$ cat src/rtl/cpu_run_ctrl.sv
// Run/halt/single-step sequencer for the single-cycle RISC-V core: per-cycle
// retire enable, two PC breakpoints and a retired-instruction counter.
module cpu_run_ctrl #(
  parameter int ADDRWIDTH = 32,
  parameter int CNTWIDTH  = 32
) (
  input  logic                 iCPU_Clk,
  input  logic                 iCPU_Reset,
  input  logic                 iCmd_Valid,
  input  logic [2:0]           iCmd,
  input  logic                 iCmd_Idx,
  input  logic [ADDRWIDTH-1:0] iCmd_Data,
  output logic                 oCmd_Ready,
  input  logic [ADDRWIDTH-1:0] iCurrent_PC,
  output logic                 oCommit,
  output logic [1:0]           oState,
  output logic                 oHalted,
  output logic                 oBkpt_Hit,
  output logic                 oBkpt_Id,
  output logic                 oStep_Done,
  output logic [CNTWIDTH-1:0]  oInstr_Cnt
);

  // Command port handshake: a command is taken on a rising edge exactly when
  // iCmd_Valid & oCmd_Ready; oCmd_Ready depends on state only and is low in STEP.

  typedef enum logic [1:0] {
    ST_HALT = 2'b00,
    ST_RUN  = 2'b01,
    ST_STEP = 2'b10
  } state_e;

  typedef enum logic [2:0] {
    CMD_NOP    = 3'd0,
    CMD_RUN    = 3'd1,
    CMD_HALT   = 3'd2,
    CMD_STEP   = 3'd3,
    CMD_SETBP  = 3'd4,
    CMD_CLRBP  = 3'd5,
    CMD_CLRCNT = 3'd6
  } cmd_e;

  localparam logic [CNTWIDTH-1:0] CNT_ONE = 1;
  localparam int                  BPW     = ADDRWIDTH - 2;

  state_e                   state_q, state_d;
  logic                     skip_q, skip_d;
  logic                     hit_q, hit_d;
  logic                     id_q, id_d;
  logic                     step_done_q, step_done_d;
  logic [CNTWIDTH-1:0]      cnt_q, cnt_d;
  logic [1:0]               bp_en_q, bp_en_d;
  logic [1:0][BPW-1:0]      bp_addr_q, bp_addr_d;

  logic                     cmd_acc;
  logic [1:0]               bp_match;
  logic                     bp_fire;
  logic                     unused_addr_lsbs;

  // Breakpoints compare word addresses only, so the low PC bits never matter.
  assign unused_addr_lsbs = ^{iCmd_Data[1:0], iCurrent_PC[1:0]};

  always_comb begin
    oCmd_Ready = (state_q != ST_STEP);
    cmd_acc    = iCmd_Valid & oCmd_Ready;
    for (int i = 0; i < 2; i++) begin
      bp_match[i] = bp_en_q[i] & (bp_addr_q[i] == iCurrent_PC[ADDRWIDTH-1:2]);
    end
    bp_fire = (state_q == ST_RUN) & (|bp_match) & ~skip_q;
    oCommit = ((state_q == ST_RUN) & ~bp_fire) | (state_q == ST_STEP);
  end

  always_comb begin
    state_d     = state_q;
    skip_d      = skip_q;
    hit_d       = hit_q;
    id_d        = id_q;
    step_done_d = 1'b0;

    if (cmd_acc && (iCmd == CMD_RUN || iCmd == CMD_STEP)) begin
      hit_d = 1'b0;
    end

    case (state_q)
      ST_HALT: begin
        if (cmd_acc && iCmd == CMD_RUN) begin
          state_d = ST_RUN;
          skip_d  = 1'b1;
        end else if (cmd_acc && iCmd == CMD_STEP) begin
          state_d = ST_STEP;
        end
      end
      ST_RUN: begin
        skip_d = 1'b0;
        // A breakpoint outranks a same-cycle HALT so the hit is still reported.
        if (bp_fire) begin
          state_d = ST_HALT;
          hit_d   = 1'b1;
          id_d    = ~bp_match[0];
        end else if (cmd_acc && iCmd == CMD_HALT) begin
          state_d = ST_HALT;
        end
      end
      ST_STEP: begin
        state_d     = ST_HALT;
        step_done_d = 1'b1;
      end
      default: begin
        state_d = ST_HALT;
      end
    endcase
  end

  always_comb begin
    bp_en_d   = bp_en_q;
    bp_addr_d = bp_addr_q;
    if (cmd_acc && iCmd == CMD_SETBP) begin
      bp_en_d[iCmd_Idx]   = 1'b1;
      bp_addr_d[iCmd_Idx] = iCmd_Data[ADDRWIDTH-1:2];
    end else if (cmd_acc && iCmd == CMD_CLRBP) begin
      bp_en_d[iCmd_Idx] = 1'b0;
    end
  end

  always_comb begin
    cnt_d = cnt_q;
    if (cmd_acc && iCmd == CMD_CLRCNT) begin
      cnt_d = '0;
    end else if (oCommit) begin
      cnt_d = cnt_q + CNT_ONE;
    end
  end

  always_ff @(posedge iCPU_Clk or negedge iCPU_Reset) begin
    if (!iCPU_Reset) begin
      state_q     <= ST_HALT;
      skip_q      <= 1'b0;
      hit_q       <= 1'b0;
      id_q        <= 1'b0;
      step_done_q <= 1'b0;
      cnt_q       <= '0;
      bp_en_q     <= '0;
      bp_addr_q   <= '0;
    end else begin
      state_q     <= state_d;
      skip_q      <= skip_d;
      hit_q       <= hit_d;
      id_q        <= id_d;
      step_done_q <= step_done_d;
      cnt_q       <= cnt_d;
      bp_en_q     <= bp_en_d;
      bp_addr_q   <= bp_addr_d;
    end
  end

  assign oState     = state_q;
  assign oHalted    = (state_q == ST_HALT);
  assign oBkpt_Hit  = hit_q;
  assign oBkpt_Id   = id_q;
  assign oStep_Done = step_done_q;
  assign oInstr_Cnt = cnt_q;

endmodule

$ cat config.mk
export PLATFORM = ihp-sg13g2
export DESIGN_NAME = cpu_run_ctrl
export DESIGN_NICKNAME = d
export VERILOG_FILES = /design/src/rtl/cpu_run_ctrl.sv
export SDC_FILE = /design/constraint.sdc
export NUM_CORES = 1
export LEC_CHECK = 0
export BUFFER_PORTS_ARGS = -buffer_cell sg13g2_buf_2
export CORE_AREA = 20 20 158 264
export DETAILED_ROUTE_END_ITERATION = 8
export DIE_AREA = 0 0 178 284
export PLACE_DENSITY_LB_ADDON = 0.3
export SLEW_MARGIN = 0
export SYNTH_ARGS = -nofsm -noshare
export SYNTH_HDL_FRONTEND = slang
export SYNTH_SLANG_ARGS = --single-unit
export TNS_END_PERCENT = 50
$ cat constraint.sdc
create_clock -name iCPU_Clk -period 4.7 [get_ports iCPU_Clk]
set_input_delay 0.235 -clock iCPU_Clk [delete_from_list [all_inputs] [get_ports iCPU_Clk]]
set_output_delay 0.235 -clock iCPU_Clk [all_outputs]
set_load 0.05 [all_outputs]
==> results of run 1 <==
==> flip-flops by register name, summed over array words and instances, names as in the netlist <==
name	flops
bp_addr_q	60
bp_en_q	2
oBkpt_Hit	1
oBkpt_Id	1
oInstr_Cnt	32
oState	2
oStep_Done	1
skip_q	1
==> path summary, 6_finish.rpt <==
kind / endpoint / from / depth (start not counted)
max in group asynchronous: bp_addr_q[16] / iCPU_Reset / 5
max: oInstr_Cnt[30] / bp_addr_q[26] / 10
max reg2reg: oInstr_Cnt[30] / bp_addr_q[26] / 10
min: bp_addr_q[23] / iCmd_Data[25] / 2
min in group asynchronous: oInstr_Cnt[25] / iCPU_Reset / 1
min reg2reg: oBkpt_Id / oBkpt_Id / 2
==> metal layers <==
layer | global-route usage [%] | up-vias
Metal1 | - | 2054
Metal3 | 8.39 | 59
Metal5 | 0 | -
Metal2 | 15.0 | 1845
Metal4 | 0.0264 | 0
==> metrics by stage <==
| stage | setup slack (ns) | hold WS [ns] | instance area (um^2) |
|---|---|---|---|
| 2_1_floorplan | 3.03 | 0.292 | 9470 |
| 6_report | 2.45 | 0.136 | 11300 |
| 3_5_place_dp | 2.33 | 0.285 | 10400 |
| 3_3_place_gp | 2.40 | 0.282 | 10400 |
| 4_1_cts | 2.43 | 0.111 | 11300 |
| 5_1_grt | 2.18 | 0.105 | 11300 |
==> synthesized netlist by cell type, types with 12 or more instances <==
| library cell | count | area, um^2 |
|---|---|---|
| nand2_1 | 29 | 210 |
| o21ai_1 | 27 | 245 |
| xnor2_1 | 61 | 885 |
| nand4_1 | 17 | 185 |
| dfrbpq_1 | 100 | 4900 |
| nor2_1 | 35 | 254 |
| buf_2 | 12 | 109 |
| mux2_1 | 68 | 1230 |
| nand3_1 | 22 | 200 |
| or4_1 | 13 | 189 |
==> area by class of cell <==
type | instances | share of cell area [%]
timing repair buffer | 145 | 11.1
multi-input combinational | 347 | 37.6
inverter | 11 | 0.580
clock inverter | 12 | 0.580
sequential | 100 | 43.5
clock buffer | 17 | 6.66
==> worst register-to-register path: stages, from the launching register on <==
cell and delay [ns]:
dfrbpq_1 0.20, xnor2_1 0.10, nand4_1 0.20, nor4_1 0.34
a22oi_1 0.34, a21oi_2 0.17, buf_1 0.17, buf_1 0.20
buf_1 0.19, nor2_1 0.08, o21ai_1 0.12
==> power by group <==
| part | switching (mW) | internal [mW] |
|---|---|---|
| clock | 0.269 | 0.517 |
| combinational | 0.175 | 0.160 |
| sequential | 0.0725 | 1.35 |
| total | 0.516 | 2.02 |
==> kinds of logic (layout without fill, tap and decap cells) <==
family / count (synthesis) / count (layout)
buffers and inverters: 37 / 185
DFF: 100 / 100
and+or+nand+nor: 165 / 165
xor gates and xnor gates: 62 / 62
muxes: 68 / 68
AOI/OAI and AO/OA: 52 / 52
==> placed cells by master, fill, tap and decap left out <==
master    Yosys  layout
nand2b_1      1       1
buf_8         2       1
and3_1        1       1
nor3_1        6       6
mux2_1       68      68
buf_1         8      39
or3_1         2       2
and2_1        9       9
dfrbpq_1    100     100
inv_1        10      22
nand2_1      29      29
nor2_2        1       1
buf_2        12     106
a21oi_2       2       2
nor2b_2       3       3
xnor2_1      61      61
xor2_1        1       1
nor2b_1       5       5
buf_16        0      16
inv_4         1       1
nor2_1       35      35
and4_1        5       5
and4_2        1       1
nand3_1      22      22
nand4_1      17      17
nand3b_1      1       1
a21oi_1      10      10
nor3_2        3       3
nor4_1        5       5
a22oi_1       3       3
or4_1        13      13
or2_1         6       6
o21ai_1      27      27
a21o_1       10      10
==> summary.md, run 1 <==
| Metric | Value |
|---|---|
| Post-synthesis sequential area ratio | `51.7%` |
| Final Hold Vio Count | `0` |
| Initial antenna violation count | `0` |
| Wire length on Metal3 | `8920 um` |
| Synth cell types | `34` |
| Inserted Clock Buffers | `17` |
| Crit path cell chain | `xnor2_1 -> nand4_1 -> nor4_1 -> a22oi_1 -> a21oi_2 -> buf_1 -> buf_1 -> buf_1 -> nor2_1 -> o21ai_1` |
| 1st-pass router iterations | `4` |
| Syn_area_per_cell | `19.6 um^2` |
| Iter 0 DRT Violations | `158` |
| Slew headroom | `85.4%` |
| Port bufs | `106` |
| Compound-Gate Fraction of Synth Area | `5.54%` |
| DR top layer | `Metal4` |
| Cells after synthesis | `484` |
| R2R Setup Slk | `2.45 ns` |
| Worst setup EP type | `register` |
| # Taps | `0` |
| Ports | `111` |
| Row cnt | `63` |
| XOR/XNOR share of the synthesized area | `9.50%` |
| Fin cells | `632` |
| Wl on Metal2 | `12000 um` |
| Main combinational cell family by area after synthesis | `simple AND/OR/NAND/NOR gates` |
| Clk Latency, worst-skew pair | `0.30 ns` |
| Cts hold-fix bufs | `0` |
| Crit start category | `register` |
| Ys Warns | `1` |
| Post-synthesis net count | `555` |
| #FFs+latches synth | `100` |
| Starting Density | `28.9%` |
| # DRC | `0` |
| ANT cells | `0` |
| DR WL/cell | `33.5 um` |
| Cell mode on critical path | `buf_1` |
| Actual slew at the worst max-slew pin | `0.366 ns` |
| Final Cycle Share | `47.8%` |
| Sequential cell area | `4900 um^2` |
| Gpl congestion | `0.514` |
| Ys flop type | `dfrbpq_1` |
| Die area | `50600 um^2` |
| Mux cell area share after synthesis | `13.0%` |
| Fmax | `0.445 GHz` |
| Kind of critical path | `reg -> reg` |
| Share of cells above drive strength 1 | `21.2%` |
| Simple-gate area share of the yosys netlist | `16.6%` |
| Placed Cells | `603` |
| # setup viols final | `0` |
| Final Power | `2.54 mW` |
| Die height | `284 um` |
| Tot GR Track Use | `5.69%` |
| Vias per inst | `6.26` |
| Area of the multi-input gates | `4230 um^2` |
| Metal4 WL | `178 um` |
| Routed wire length | `21100 um` |
| Worst EP arrival | `2.41 ns` |
| Global-route wire length before repair | `31300 um` |
| # clock sinks | `100` |
| Max Cap Viol | `0` |
| DP HPWL | `17000 um` |
| Setup TNS | `0 ns` |
| Post-route ant nets | `0` |
| Cell Pwr Density | `226 nW/um^2` |
| Largest delay share family, worst path | `compound AO/OA/AOI/OAI gates` |
| Htree depth | `4` |
| Bufs and invs on worst path | `3` |
| Nets | `693` |
| Largest net degree at the start of global routing | `17` |
| Post_cts resized | `0` |
| Fill count | `2102` |
| Failing checks | `fanout limit` |
| Total core area | `32800 um^2` |
| Outcome | `finished, violations left` |
| Clock tree buffer depth | `2` |
| Fin util | `34.3%` |
| Clock-pin slew on the worst setup and hold paths | `0.03 ns` |
| Leakage | `1410 nW` |
| Max Slew Vio Count | `0` |
| Skew final | `0.00608 ns` |
| DIE WIDTH | `178 um` |
| Mapped Area | `9470 um^2` |
| Max stage delay cell, worst path | `nor4_1` |
| RSZ-0062 raised after global routing | `false` |
| Worst Hold Class | `in -> reg` |
| Req. time, crit path | `4.86 ns` |
| Vias in the first global route | `4234` |
| Setup bufs post-CTS | `0` |
| Max IR drop VDD | `0.00259 V` |
| Fin crit period | `2.25 ns` |
| CTS root buf | `buf_8` |
| Critical path peak fanout | `8` |
| Max-fanout violation count | `1` |
| CTS tree | `built` |
| Via count | `3958` |
| Area Overhead vs Synth | `18.9%` |
| Max incr delay on CP | `0.34 ns` |
| Remaining global-route overflow | `0` |
No activity file was read; power rests on OpenSTA's default activity.
==> run 2, diff against run 1 <==
ABC_AREA = 1   (was default)
CORE_AREA = 20 20 157 261   (was 20 20 158 264)
DIE_AREA = 0 0 177 281   (was 0 0 178 284)
clock period = 2.25 ns   (was 4.7 ns; I/O delays follow)
==> run 2 against run 1 <==
  * The flow still finishes with violations (fanout limit)
  * Sequential power up 110%
  * Die area down 1.6%
  * Wire length up 8.5%
  * Worst hold slack worse by 0.12 ns
  * Global-route usage up 0.66 points
  * Final area up 2.0%
  * Clock skew about the same
  * Area after synthesis down 2.3%
  * Worst setup slack worse by 2.2 ns
  * Core utilization up 0.91 points
  * Largest power group unchanged
==> summary.md, run 2 <==
| Metric | Value |
|---|---|
| Share of cells above drive strength 1 | `16.9%` |
| Max stage delay cell, worst path | `dfrbpq_1` |
| Most frequent cells in the layout | `117 x nand2_1, 108 x buf_2, 104 x inv_1, 100 x dfrbpq_1, 80 x o21ai_1` |
| Fmax | `0.513 GHz` |
| #FFs+latches synth | `100` |
| Wire length on Metal3 | `9240 um` |
| Fin crit period | `1.95 ns` |
| Htree depth | `4` |
| Kind of critical path | `reg -> out` |
| Inserted Clock Buffers | `17` |
| Die height | `281 um` |
| Stages on the worst setup path | `12` |
| Gpl congestion | `0.513` |
| DP HPWL | `19000 um` |
| Req. time, crit path | `2.14 ns` |
| Initial antenna violation count | `0` |
| DR top layer | `Metal4` |
| CTS tree | `built` |
| Slew headroom | `90.7%` |
| Post-synth top cells | `117 x nand2_1, 100 x dfrbpq_1, 92 x inv_1` |
| Max Cap Viol | `0` |
| Seq pwr share | `55.0%` |
| Ys Warns | `1` |
| Ys flop type | `dfrbpq_1` |
| Cell Pwr Density | `466 nW/um^2` |
| Worst Hold Class | `in -> reg` |
| Crit start category | `register` |
| Cells after synthesis | `626` |
| Post-synthesis sequential area ratio | `52.9%` |
| Max IR drop VDD | `0.00817 V` |
| 1st-pass router iterations | `4` |
| Port bufs | `106` |
| Global-route wire length before repair | `34100 um` |
| Worst r2r src | `oInstr_Cnt[0]` |
| Max FFs per register | `60` |
| Worst setup endpoint | `oCommit` |
| NetSw | `1.19 mW` |
| ANT cells | `0` |
| Synth cell types | `29` |
| # clock sinks | `100` |
| Starting Density | `28.4%` |
| Row cnt | `63` |
| RSZ-0062 raised after global routing | `false` |
| Final Cycle Share | `86.7%` |
| Largest delay share family, worst path | `simple AND/OR/NAND/NOR gates` |
| Sw frac | `22.2%` |
| Post-synthesis net count | `697` |
| Setup TNS | `0 ns` |
| Dominant cell type by area after synthesis | `dfrbpq_1` |
| Mapped Area | `9260 um^2` |
| Max Slew Vio Count | `0` |
| Nets | `865` |
| Reg-to-reg endpoint | `oInstr_Cnt[21]` |
| R2R Setup Slk | `0.36 ns` |
| Fill count | `2164` |
| Vias per inst | `5.73` |
| Yosys top cell area share | `52.9%` |
| R2r worst-path depth | `10` |
| Clock network fraction of total power | `30.8%` |
| Skew final | `0.00630 ns` |
| # DRC | `0` |
| Crit path cell chain | `nand2b_1 -> nand4_1 -> nor3_1 -> nand2_1 -> nor2_1 -> nand2_1 -> nand2_1 -> nand2_1 -> nand2_1 -> nand2_1 -> buf_2 -> buf_2` |
| CTS root buf | `buf_8` |
| Wl on Metal2 | `13000 um` |
| Area Overhead vs Synth | `24.0%` |
| Portion of total power attributed to combinational logic | `14.3%` |
| Largest net degree at the start of global routing | `17` |
| Vias in the first global route | `4727` |
| Cell mode on critical path | `nand2_1` |
| Failing checks | `fanout limit` |
| Iter 0 DRT Violations | `236` |
| Leakage | `1370 nW` |
| DIE WIDTH | `177 um` |
| Outcome | `finished, violations left` |
| Most flops, register | `bp_addr_q` |
| Worst EP arrival | `1.84 ns` |
| Total core area | `32600 um^2` |
| Setup bufs post-CTS | `0` |
| Remaining global-route overflow | `0` |
| Worst Setup SP | `bp_addr_q[28]` |
| Max-fanout violation count | `1` |
| Critical path peak fanout | `8` |
| DR WL/cell | `28.5 um` |
| Ports | `111` |
| Min Hold Slack | `0.0187 ns` |
| # Taps | `0` |
| Clock tree buffer depth | `2` |
| Tot GR Track Use | `6.34%` |
| Actual slew at the worst max-slew pin | `0.233 ns` |
| Syn_area_per_cell | `14.8 um^2` |
| Metal4 WL | `740 um` |
| Final Hold Vio Count | `0` |
| Via count | `4608` |
| Worst setup EP type | `output pin` |
| Top post-synthesis cells by area | `dfrbpq_1 53%, nand2_1 9.2%, o21ai_1 7.8%` |
| # setup viols final | `0` |
| Post-route ant nets | `0` |
| Clk Latency, worst-skew pair | `0.30 ns` |
| Internal cell power | `4.16 mW` |
| Most numerous cell in the Yosys netlist | `nand2_1` |
| Most common cell after layout, fill and taps aside | `nand2_1` |
| Clock-pin slew on the worst setup and hold paths | `0.03 ns` |
| Die area | `49700 um^2` |
| Max incr delay on CP | `0.23 ns` |
| Routed wire length | `22900 um` |
| Bufs and invs on worst path | `2` |
## run 2: layout make-up
cell class,count,area (um^2),share of cell area [%]
Sequential cell,100,4900,42.7
Inverter,94,515,4.49
Multi-Input combinational cell,413,3700,32.2
Clock buffer,17,749,6.53
Timing Repair Buffer,168,1550,13.5
Clock inverter,12,65.3,0.569
## run 2: worst min-delay path by stage
stage                              from             to  slack [ns]  depth (start not counted)
after detailed placement  bp_addr_q[51]  bp_addr_q[51]        0.28                          2
after global routing      iCmd_Data[21]  bp_addr_q[19]       0.002                          3
after CTS                 iCmd_Data[15]  bp_addr_q[13]       0.001                          3
after floorplan              iCPU_Reset   bp_addr_q[0]        0.21                          0
final                     iCmd_Data[15]  bp_addr_q[13]        0.02                          3
after global placement    bp_addr_q[40]  bp_addr_q[40]        0.28                          2
## run 2: cell families (layout without fill, tap and decap cells)
kind of cell    after synthesis  count (layout)  share of synthesized area, %
xor+xnor                     18              18                          2.82
flops                       100             100                          52.9
compound gates               97              97                          9.66
mux                           1               1                         0.196
buf+inv                     113             291                          7.25
simple gates                297             297                          27.1
## run 2: stage by stage
step / setup slack, ns / power [mW] / cell area (um^2) / util, % / cells
2_1_floorplan: 0.572 / 3.41 / 9260 / - / 626
3_3_place_gp: 0.357 / 3.71 / 10400 / 31.9 / 760
3_5_place_dp: 0.360 / 3.72 / 10400 / 31.9 / 760
4_1_cts: 0.155 / 5.40 / 11400 / 35.1 / 802
5_1_grt: 0.0456 / 5.57 / 11500 / 35.2 / 804
6_report: 0.300 / 5.35 / 11500 / 35.2 / 804
## run 2: worst min-delay path: cells and delay by family
kind                   cells  cell delay, ns
buffers and inverters      2            0.11
AO/OA/AOI/OAI              1            0.06
## run 2: what timing repair did
item / in CTS / in global routing
hold endpoints to repair: 22 / 2
setup endpoints to repair: 0 / 1
hold buffers: 13 / 2
gates resized for setup: 0 / 2
## run 2: per-layer routing
metal	vias up	global-route usage, %
Metal2	2090	17.4
Metal4	0	0.0624
Metal5	-	0
Metal3	68	8.84
Metal1	2450	-
## run 2: power groups by stage
stage	Combinational, mW	Sequential, mW	Clock (mW)
after floorplan	0.401	3.01	0
after global placement	0.748	2.96	0
after detailed placement	0.754	2.97	0
after CTS	0.771	2.94	1.68
after global routing	0.849	2.97	1.75
final	0.764	2.94	1.65
